**src/rtl/sd_frame_controller.sv**
```systemverilog
// sd_frame_controller: sequences an external non-overlapping Moore detector
// (pattern 110101) over fixed-length serial frames.
//
// Ports:
//   clk, reset            rising-edge clock; asynchronous active-high reset
//   start                 request a frame (honoured only in IDLE)
//   abort                 cancel the active frame without a done pulse
//   bit_in, bit_valid     serial bit source
//   in_ready              controller accepts bits (WAIT or RUN)
//   det_x, det_rst, det_y detector stimulus, registered reset, detector output
//   busy                  frame in progress (WAIT, RUN, DRAIN)
//   done                  one-cycle pulse on frame completion or gap
//   err                   sticky gap flag for the current/last frame
//   match_count           saturating detector hits for the current/last frame
module sd_frame_controller #(
  parameter int unsigned FRAME_LEN = 12,
  parameter int unsigned CNT_W     = 8
) (
  input  logic             clk,
  input  logic             reset,
  input  logic             start,
  input  logic             abort,
  input  logic             bit_in,
  input  logic             bit_valid,
  output logic             in_ready,
  output logic             det_x,
  output logic             det_rst,
  input  logic             det_y,
  output logic             busy,
  output logic             done,
  output logic             err,
  output logic [CNT_W-1:0] match_count
);

  localparam int unsigned BCNT_W = $clog2(FRAME_LEN + 1);
  localparam logic [BCNT_W-1:0] LAST_IDX = BCNT_W'(FRAME_LEN - 1);
  localparam logic [CNT_W-1:0]  CNT_MAX  = {CNT_W{1'b1}};

  typedef enum logic [1:0] {
    IDLE  = 2'd0,
    WAIT  = 2'd1,
    RUN   = 2'd2,
    DRAIN = 2'd3
  } state_t;

  state_t            state, state_d;
  logic              det_rst_d, done_d, err_d;
  logic [CNT_W-1:0]  cnt_d;
  logic [BCNT_W-1:0] bit_cnt, bit_cnt_d;

  // Status decoded directly from the state register.
  assign in_ready = (state == WAIT) || (state == RUN);
  assign busy     = (state != IDLE);
  assign det_x    = bit_in & bit_valid & in_ready;

  // State and status registers.
  always_ff @(posedge clk or posedge reset) begin
    if (reset) begin
      state       <= IDLE;
      det_rst     <= 1'b1;
      done        <= 1'b0;
      err         <= 1'b0;
      match_count <= '0;
      bit_cnt     <= '0;
    end else begin
      state       <= state_d;
      det_rst     <= det_rst_d;
      done        <= done_d;
      err         <= err_d;
      match_count <= cnt_d;
      bit_cnt     <= bit_cnt_d;
    end
  end

  // Next-state and register-input logic.
  always_comb begin
    state_d   = state;
    det_rst_d = det_rst;
    done_d    = 1'b0;
    err_d     = err;
    cnt_d     = match_count;
    bit_cnt_d = bit_cnt;

    // det_y reflects the bit consumed on the previous edge, so it is only
    // meaningful once a bit has gone in (RUN, and the final bit in DRAIN).
    if (((state == RUN) || (state == DRAIN)) && det_y && (match_count != CNT_MAX)) begin
      cnt_d = match_count + CNT_W'(1);
    end

    unique case (state)
      IDLE: begin
        det_rst_d = 1'b1;
        if (start) begin
          det_rst_d = 1'b0;
          cnt_d     = '0;
          err_d     = 1'b0;
          bit_cnt_d = '0;
          state_d   = WAIT;
        end
      end
      WAIT: begin
        if (abort) begin
          det_rst_d = 1'b1;
          state_d   = IDLE;
        end else if (bit_valid) begin
          bit_cnt_d = BCNT_W'(1);
          state_d   = RUN;
        end
      end
      RUN: begin
        if (abort) begin
          det_rst_d = 1'b1;
          state_d   = IDLE;
        end else if (bit_valid) begin
          bit_cnt_d = bit_cnt + BCNT_W'(1);
          if (bit_cnt == LAST_IDX) begin
            state_d = DRAIN;
          end
        end else begin
          // Stream gap: terminate the frame with an error.
          err_d     = 1'b1;
          done_d    = 1'b1;
          det_rst_d = 1'b1;
          state_d   = IDLE;
        end
      end
      DRAIN: begin
        det_rst_d = 1'b1;
        state_d   = IDLE;
        done_d    = ~abort;
      end
      default: begin
        det_rst_d = 1'b1;
        state_d   = IDLE;
      end
    endcase
  end

endmodule

```
**config.mk**
```make
export PLATFORM = asap7
export DESIGN_NAME = sd_frame_controller
export DESIGN_NICKNAME = d
export VERILOG_FILES = /design/src/rtl/sd_frame_controller.sv
export SDC_FILE = /design/constraint.sdc
export NUM_CORES = 1
export LEC_CHECK = 0
export BUFFER_PORTS_ARGS = -buffer_cell BUFx4_ASAP7_75t_R
export CAP_MARGIN = 10
export CORE_MARGIN = 1
export CORE_UTILIZATION = 40
export CORNER = WC
export DETAILED_ROUTE_END_ITERATION = 10
export GPL_TIMING_DRIVEN = 1
export PLACE_DENSITY = 0.59
export SKIP_LAST_GASP = 1
export SLEW_MARGIN = 15
export SYNTH_ARGS = -nofsm -noshare
export SYNTH_HDL_FRONTEND = slang
export SYNTH_SLANG_ARGS = --single-unit
```
**constraint.sdc**
```tcl
# times in ps, capacitances in fF
create_clock -name clk -period 640 [get_ports clk]
set_input_delay 96 -clock clk [delete_from_list [all_inputs] [get_ports clk]]
set_output_delay 96 -clock clk [all_outputs]
set_load 3 [all_outputs]
```
# Yosys cells after proc, flatten, opt, wreduce, memory -nomap -nowiden
# Index checks and enable logic that the tools add are counted.
dict set report totals {
  out_inout_bits 14
  ram_bits 0
  in_bits 7
  ff_bits 17
  mem_bits_ro 0
  latch_bits 0
  memories 0
}
dict set report classes {
  n_mul 0
  addsub 2
  magnitude_cmp 0
  muxes 27
  div 0
  eq_ne 15
  bitwise_logic 3
  n_reduce_logical 12
  n_shift 0
}
# operator count
set ops {}
lappend ops {{$mux 8} 3}
lappend ops {{$mux 4} 5}
lappend ops {{$ne 2x2->1 const B} 7}
lappend ops {{$mux 2} 6}
lappend ops {{$pmux 4 s3} 1}
lappend ops {{$add 8x1->8 const B} 1}
lappend ops {{$mux 1} 8}
lappend ops {{$ne 8x8->1 const B} 1}
lappend ops {{$pmux 2 s4} 1}
lappend ops {{$ne 3x3->1 const B} 2}
lappend ops {{$reduce_and 6->1} 1}
lappend ops {{$add 4x1->4 const B} 1}
lappend ops {{$eq 2x2->1 const B} 2}
lappend ops {{$eq 4x4->1 const B} 1}
lappend ops {{$ne 4x3->1 const B} 1}
lappend ops {{$pmux 1 s2} 2}
lappend ops {{$pmux 1 s4} 1}
lappend ops {{$reduce_and 4->1} 1}
lappend ops {{$reduce_bool 2->1} 2}
lappend ops {{$reduce_and 3->1} 1}
lappend ops {{$reduce_bool 3->1} 1}
lappend ops {{$and 1x1->1} 2}
lappend ops {{$eq 2x1->1 const B} 1}
lappend ops {{$logic_and 1x1->1} 2}
lappend ops {{4 further kinds} 5}

# Longest topological paths before layout
# Gate-level depths: netlist of run 1.
dict set report depth {
  word_depth 7
  mapped_depth 6
  depth_no_buf 4
}

# Least setup slack after synthesis of run 1
# No wires, ideal clock.
dict set report synth_timing {
  path_type {reg2out}
  from {register state[1]}
  to {output det_x}
  stages_incl_launch_ff 6
  arrival_ps 307.5
  path_slack_ps 236.5
  path_cell_list {DFFASRHQNx1 INVx1 AND2x2 OR2x2 BUFx2 AND3x1}
}
dict set report synth_via {
  elab_chain_len 3
  elab_cells_between_ends 4
  classes_between {eq/ne (2); bitwise (1); reduce/logical (1)}
}
# item line
set synth_lines {}
lappend synth_lines {{start: declaration} 46} ;# state_t state, state_d;
lappend synth_lines {{start signal: assignment} 66} ;# state <= state_d;
lappend synth_lines {{$eq 2x1->1 or $eq 2x2->1 (tied branches)} 52} ;# assign in_ready = (state == WAIT) || (state == RUN);
lappend synth_lines {{$logic_or 1x1->1 (*)} 52}
lappend synth_lines {{net in_ready} 25} ;# output logic in_ready,
lappend synth_lines {{$and 1x1->1 (*)} 54} ;# assign det_x = bit_in & bit_valid & in_ready;
lappend synth_lines {{end: declaration} 26} ;# output logic det_x,
# Mark *: on every way through the listed nets, which the timed path passes. The rest lies on a longest branch.

# Final worst setup path of run 1
dict set report layout_timing {
  from {register state[1]}
  to {output det_x}
}
dict set report layout_via {
  elab_chain_len 3
  elab_cells_between_ends 4
  classes_between {eq/ne (2); bitwise (1); reduce/logical (1)}
}
# item line
set layout_lines {}
lappend layout_lines {{$eq 2x1->1 or $eq 2x2->1 (tied branches)} 52}
lappend layout_lines {{$logic_or 1x1->1 (*)} 52}
lappend layout_lines {{$and 1x1->1 (*)} 54}
# Mark *: on every way between the ends. The rest lies on a longest branch, timed or not.

==> impl_metrics.env, run 1 <==
export IMPL_fillers=219
export IMPL_wl_m4_um=23
export IMPL_ys_ff_latch=17
export IMPL_switching_power_mw=0.0172
export IMPL_wl_m3_um=156
export IMPL_required_ps=544
export IMPL_worst_setup_path_end_kind="primary output"
export IMPL_area_growth_pct=25.0
export IMPL_grt_usage_pct=5.60
export IMPL_die_height_um=8.10
export IMPL_crit_fanout=12
export IMPL_p_sw_share_pct=37.9
export IMPL_first_pass_iters=2
export IMPL_clk_path_buf_depth=2
export IMPL_wl_m2_um=96
export IMPL_core_area_sq_um=35.9
export IMPL_intPower_mw=0.0280
export IMPL_relSlewSlack_pct=52.0
export IMPL_fin_skew_ps=6.04
export IMPL_hold_viol=0
export IMPL_crit_path_top_delay_cell="DFFASRHQNx1"
export IMPL_yosys_warnings=1
export IMPL_rows=22
export IMPL_critPathLaunchType="register"
export IMPL_grt_pass1_wl_um=473
export IMPL_grt_start_max_net_pins=18
export IMPL_power_frac_seq_pct=43.4
export IMPL_slew_viol_final=0
export IMPL_yosysSeqAreaShare_pct=43.3
export IMPL_first_iter_violations=11
export IMPL_synthDistinctLibCells=28
export IMPL_drive_gt1_share_pct=29.1
export IMPL_worst_ep_arrival_time_ps=457
export IMPL_pin_count=21
export IMPL_die_w_um=8.10
export IMPL_overflow=0
export IMPL_crit_family="flip-flops"
export IMPL_num_vias=1135
export IMPL_cts_sinks=17
export IMPL_hold_buffers=0
export IMPL_status="completed"
export IMPL_final_util_pct=51.7
export IMPL_path_clk_slew_ps=47
export IMPL_n_antenna_cell=0
export IMPL_clk_latency_ps=65
export IMPL_final_cell_count_no_fill=192
export IMPL_cts_tree="built"
export IMPL_wirelength_um=285
export IMPL_finalSetupViolCount=0
export IMPL_cp_cell_sequence="INVx1, AND2x2, OR2x2, AND3x1, BUFx4"
export IMPL_syn_inst=114
export IMPL_cts_repair_resize_count=0
export IMPL_min_period_ps=553
export IMPL_placed_cells=188
export IMPL_dpl_instance_area_sq_um=18.3
export IMPL_path_buf_inv=2
export IMPL_tightest_slew_ps=154
export IMPL_cpPeakStageDelay_ps=156
export IMPL_cellPowerDensity_mw_per_mm2=2440
export IMPL_gp_congestion=0.459
export IMPL_combPwrFrac_pct=29.0
export IMPL_htree_levels=1
export IMPL_netlist_area_sq_um=14.9
export IMPL_pre_cts_slack_ps=167
export IMPL_ir_drop_mv=0.762
export IMPL_start_util_pct=41.4
export IMPL_hold_path_class="primary input to register"
export IMPL_postCtsSetupRepairBufs=0
export IMPL_fmax_mhz=1810
export IMPL_nNetsFinal=156
export IMPL_numCtsBuffers=3
export IMPL_drcViolationCount=0
export IMPL_grt_setup_unrepaired="no"
export IMPL_grt_pass1_vias=1056
export IMPL_viasPerCell=5.91
export IMPL_portBuffers=20
export IMPL_clock_power_share_pct=27.6
export IMPL_dieArea_sq_um=65.6
export IMPL_postRouteAntennaNets=0
export IMPL_design_area_sq_um=18.6
export IMPL_wl_per_cell_um=1.48
export IMPL_static_leakage_power_nw=207
export IMPL_synth_avg_cell_area_sq_um=0.130
export IMPL_critPathKind="register to primary output"
export IMPL_setup_tns_ps=0
export IMPL_dp_hpwl_um=227
export IMPL_rrSetupSlack_ps=244
export IMPL_cts_root_buf="BUFx2"
export IMPL_fin_ws_ps=86.5
export IMPL_fin_crit_sh_pct=86.5
export IMPL_cap_violations=0
worst reg2reg max path: cells and delay by family, from the launching register on:
kind / cells / stage delay, ps
and+or+nand+nor: 4 / 244
DFF: 1 / 125
stage by stage:
step | hold WS (ps) | power [mW]
after floorplan | 84.1 | 0.0302
after global placement | 89.5 | 0.0333
after detailed placement | 88.7 | 0.0334
after CTS | 80.4 | 0.0459
after global routing | 79.8 | 0.0472
final | 81.8 | 0.0454
Yosys cell counts (all sizes together):
cell type / instances / area share (%)
OR3: 5 / 2.9
BUF: 7 / 4.5
NOR2: 4 / 2.7
DFFASRHQN: 17 / 43
AND2: 5 / 2.9
AO22: 1 / 0.88
OAI21: 1 / 0.78
OA21: 3 / 2.1
AND4: 3 / 2.1
TIEHI: 1 / 0.29
OA211: 4 / 3.1
AND3: 9 / 5.4
INV: 23 / 6.8
NAND2: 4 / 2.7
OR4: 6 / 4.3
AO21: 9 / 5.3
AO32: 1 / 0.78
AND5: 3 / 2.4
OR5: 1 / 0.78
OR2: 1 / 0.59
AOI221: 1 / 1.4
AOI21: 5 / 3.9
sequential cells by signal, summed over array words and instances (netlist names):
signal       flops
err              1
bit_cnt          4
done             1
match_count      8
state            2
det_rst          1
logic make-up (layout without fill, tap and decap cells):
group | count (synthesis) | count (layout) | synth area share [%]
other cells | 1 | 17 | 0.294
simple gates | 41 | 41 | 26.9
compound gates | 25 | 25 | 18.2
buf+inv | 30 | 48 | 11.3
flops | 17 | 17 | 43.3
power by group through the flow:
stage,logic (mW),clock network (mW),registers (mW)
CTS,0.0132,0.0130,0.0197
detailed placement,0.0132,0,0.0202
global route,0.0138,0.0135,0.0198
global placement,0.0131,0,0.0202
floorplan,0.0117,0,0.0185
finish,0.0132,0.0125,0.0197
final cells by class:
class	instances	area (sq um)	area share, %
clock buffer	4	0.292	1.57
inverter	23	1.01	5.41
multi-input combinational	66	6.71	36.1
sequential	17	6.44	34.7
tap	44	1.28	6.90
tie	17	0.744	4.00
timing repair buffer	21	2.11	11.4
placed cells by master, fill, tap and decap left out:
master and instances:
BUFx2 5, INVx1 23, AO22x1 1, TIEHIx1 17, NAND2x2 1, DFFASRHQNx1 17
AND3x1 8, AND4x1 3, AND3x2 1, OR3x1 5, BUFx4 20, OA21x2 3
OAI21x1 1, AND5x1 3, OR4x1 4, OR2x2 1, NOR2x2 1, NAND2x1 3
AO32x1 1, OR5x1 1, AND2x2 5, OR4x2 2, AOI221x1 1, NOR2x1 3
OA211x2 4, AOI21x1 5, AO21x1 9
per-layer routing:
layer	vias up	track usage, %	part of all wire [%]
M1	439	-	-
M2	608	11.3	34
M3	71	12.3	55
M4	17	1.75	8.1
M5	0	1.90	3.2
M6	0	0	0
M7	-	0	0
worst paths after layout:
check	start	to	cells past startpoint
hold reg to reg	err$_DFFE_PP0P_	err$_DFFE_PP0P_	1
max in group asynchronous	reset	det_rst$_DFFE_PP1P_	3
hold / removal	start	err$_DFFE_PP0P_	3
setup / recovery	state[1]$_DFFE_PP0P_	det_x	5
setup reg to reg	match_count[1]$_DFF_PP0_	match_count[6]$_DFF_PP0_	4
min in group asynchronous	reset	bit_cnt[2]$_DFFE_PP0P_	3
Note: power is estimated with default switching activity, not from simulation.
==> run 2, diff against run 1 <==
--- a/config.mk
+++ b/config.mk
@@ -11,4 +11,5 @@
 export CORE_UTILIZATION = 40
 export CORNER = WC
+export CTS_CLUSTER_DIAMETER = 50
 export DETAILED_ROUTE_END_ITERATION = 10
 export GPL_TIMING_DRIVEN = 1
==> constraint.sdc (replaced) <==
# times in ps, capacitances in fF
create_clock -name clk -period 640 [get_ports clk]
set_input_delay 128 -clock clk [delete_from_list [all_inputs] [get_ports clk]]
set_output_delay 128 -clock clk [all_outputs]
set_load 3 [all_outputs]
==> run 2 against run 1 <==
- power grew 0.20%
- final area increased by 0.39%
- highest routed layer unchanged
- sequential share of layout area decreased by 0.14 points
==> impl_metrics.env, run 2 (synthesis gave the netlist of run 1 again) <==
export IMPL_status="completed"
export IMPL_grt_usage_pct=5.48
export IMPL_min_period_ps=530
export IMPL_final_cell_count_no_fill=193
export IMPL_placed_cells=189
export IMPL_crit_path_top_delay_cell="DFFASRHQNx1"
export IMPL_ir_drop_mv=0.859
export IMPL_required_ps=512
export IMPL_slew_viol_final=0
export IMPL_clock_power_share_pct=27.6
export IMPL_clk_latency_ps=65
export IMPL_finalSetupViolCount=0
export IMPL_design_area_sq_um=18.7
export IMPL_power_frac_seq_pct=42.7
export IMPL_dieArea_sq_um=65.6
export IMPL_postRouteAntennaNets=0
export IMPL_top_register="match_count"
export IMPL_grt_pass1_wl_um=468
export IMPL_die_height_um=8.10
export IMPL_static_leakage_power_nw=208
export IMPL_rows=22
export IMPL_critPathLaunchType="register"
export IMPL_final_common_cell="INVx1"
export IMPL_n_antenna_cell=0
export IMPL_combPwrFrac_pct=29.7
export IMPL_core_area_sq_um=35.9
export IMPL_fillers=209
export IMPL_start_util_pct=41.4
export IMPL_grt_pass1_vias=1079
export IMPL_clk_path_buf_depth=2
export IMPL_p_sw_share_pct=37.9
export IMPL_overflow=0
export IMPL_min_from="err$_DFFE_PP0P_"
export IMPL_final_cell_mix="INVx1 (23), BUFx4 (20), DFFASRHQNx1 (17), TIEHIx1 (17), AO21x1 (9)"
export IMPL_postCtsSetupRepairBufs=0
export IMPL_numCtsBuffers=3
export IMPL_grt_start_max_net_pins=18
export IMPL_num_vias=1116
export IMPL_hold_buffers=0
export IMPL_switching_power_mw=0.0172
export IMPL_multiInputGateArea_sq_um=6.71
export IMPL_reg2reg_from="match_count[1]$_DFF_PP0_"
export IMPL_grt_setup_unrepaired="no"
export IMPL_area_growth_pct=25.5
export IMPL_wirelength_um=279
export IMPL_cp_cell_sequence="INVx1, AND2x2, OR2x2, AND3x1, BUFx4"
export IMPL_fin_skew_ps=6.03
export IMPL_fin_crit_sh_pct=82.8
export IMPL_wl_per_cell_um=1.45
export IMPL_fmax_mhz=1890
export IMPL_cpPeakStageDelay_ps=139
export IMPL_htree_levels=1
export IMPL_crit_fanout=8
export IMPL_dpl_instance_area_sq_um=18.4
export IMPL_seq_area_sq_um=6.44
export IMPL_pin_count=21
export IMPL_cts_root_buf="BUFx2"
export IMPL_cts_sinks=17
export IMPL_relSlewSlack_pct=62.7
export IMPL_setup_tns_ps=0
export IMPL_worst_ep_arrival_time_ps=402
export IMPL_drcViolationCount=0
export IMPL_cts_repair_resize_count=0
export IMPL_crit_path_start="state[0]$_DFFE_PP0P_"
export IMPL_path_clk_slew_ps=47
export IMPL_gp_congestion=0.464
export IMPL_first_pass_iters=2
export IMPL_viasPerCell=5.78
export IMPL_drive_gt1_share_pct=29.5
export IMPL_worst_setup_path_end_kind="primary output"
export IMPL_first_iter_violations=44
export IMPL_portBuffers=20
export IMPL_dp_hpwl_um=226
export IMPL_final_util_pct=51.9
export IMPL_top_regs="match_count x8, bit_cnt x4, state x2"
export IMPL_rrSetupSlack_ps=245
export IMPL_largest_reg_flops=8
export IMPL_nNetsFinal=157
export IMPL_cellPowerDensity_mw_per_mm2=2440
export IMPL_die_w_um=8.10
export IMPL_intPower_mw=0.0280
export IMPL_tightest_slew_ps=119
export IMPL_critPathKind="register to primary output"
export IMPL_hold_viol=0
export IMPL_hold_path_class="register to register"
export IMPL_fin_hold_ws_ps=88.2
export IMPL_cap_violations=0
export IMPL_cts_tree="built"
-- run 2: cell types whose count changed in the layout (fill, tap and decap cells not counted) --
cell and delta:
BUFx2 +1
-- run 2: power by group through the flow --
stage	clock network, mW	logic (mW)	registers [mW]
3_5_place_dp	0	0.0136	0.0200
2_1_floorplan	0	0.0117	0.0185
5_1_grt	0.0135	0.0142	0.0196
3_3_place_gp	0	0.0136	0.0199
4_1_cts	0.0129	0.0136	0.0194
6_report	0.0125	0.0135	0.0194
-- run 2: through the flow --
stage | worst slack [ps] | total power [mW]
after floorplan | 204 | 0.0302
after global placement | 201 | 0.0335
after detailed placement | 193 | 0.0336
after CTS | 111 | 0.0460
after global routing | 95.8 | 0.0473
final | 110 | 0.0454
-- run 2: critical path, delay by kind of cell, from the launching register on --
family	cells	cell delay [ps]
buffers and inverters	2	85
AND/OR/NAND/NOR	3	112
flip-flops	1	139
-- run 2: final timing paths --
kind,end,cells after the start
min reg2reg,err$_DFFE_PP0P_,1
min,err$_DFFE_PP0P_,1
max in group asynchronous,det_rst$_DFFE_PP1P_,3
min in group asynchronous,bit_cnt[0]$_DFFE_PP0P_,3
max reg2reg,match_count[6]$_DFF_PP0_,4
max,det_x,5
-- run 2: final cells by class --
class / count / area share [%]
multi-input cells: 66 / 35.9
flip-flops and latches: 17 / 34.5
repair buffers: 22 / 11.7
well taps: 44 / 6.87
inverters: 23 / 5.39
tie cells: 17 / 3.98
clock buffers: 4 / 1.56
-- run 2: routing by layer --
metal  wire [um]  up-vias  global-route usage [%]
M6             0        0                       0
M4            14       13                    1.37
M7             0        -                       0
M5             9        0                    1.90
M3           152       45                    12.4
M1             -      441                       -
M2           102      617                    10.9
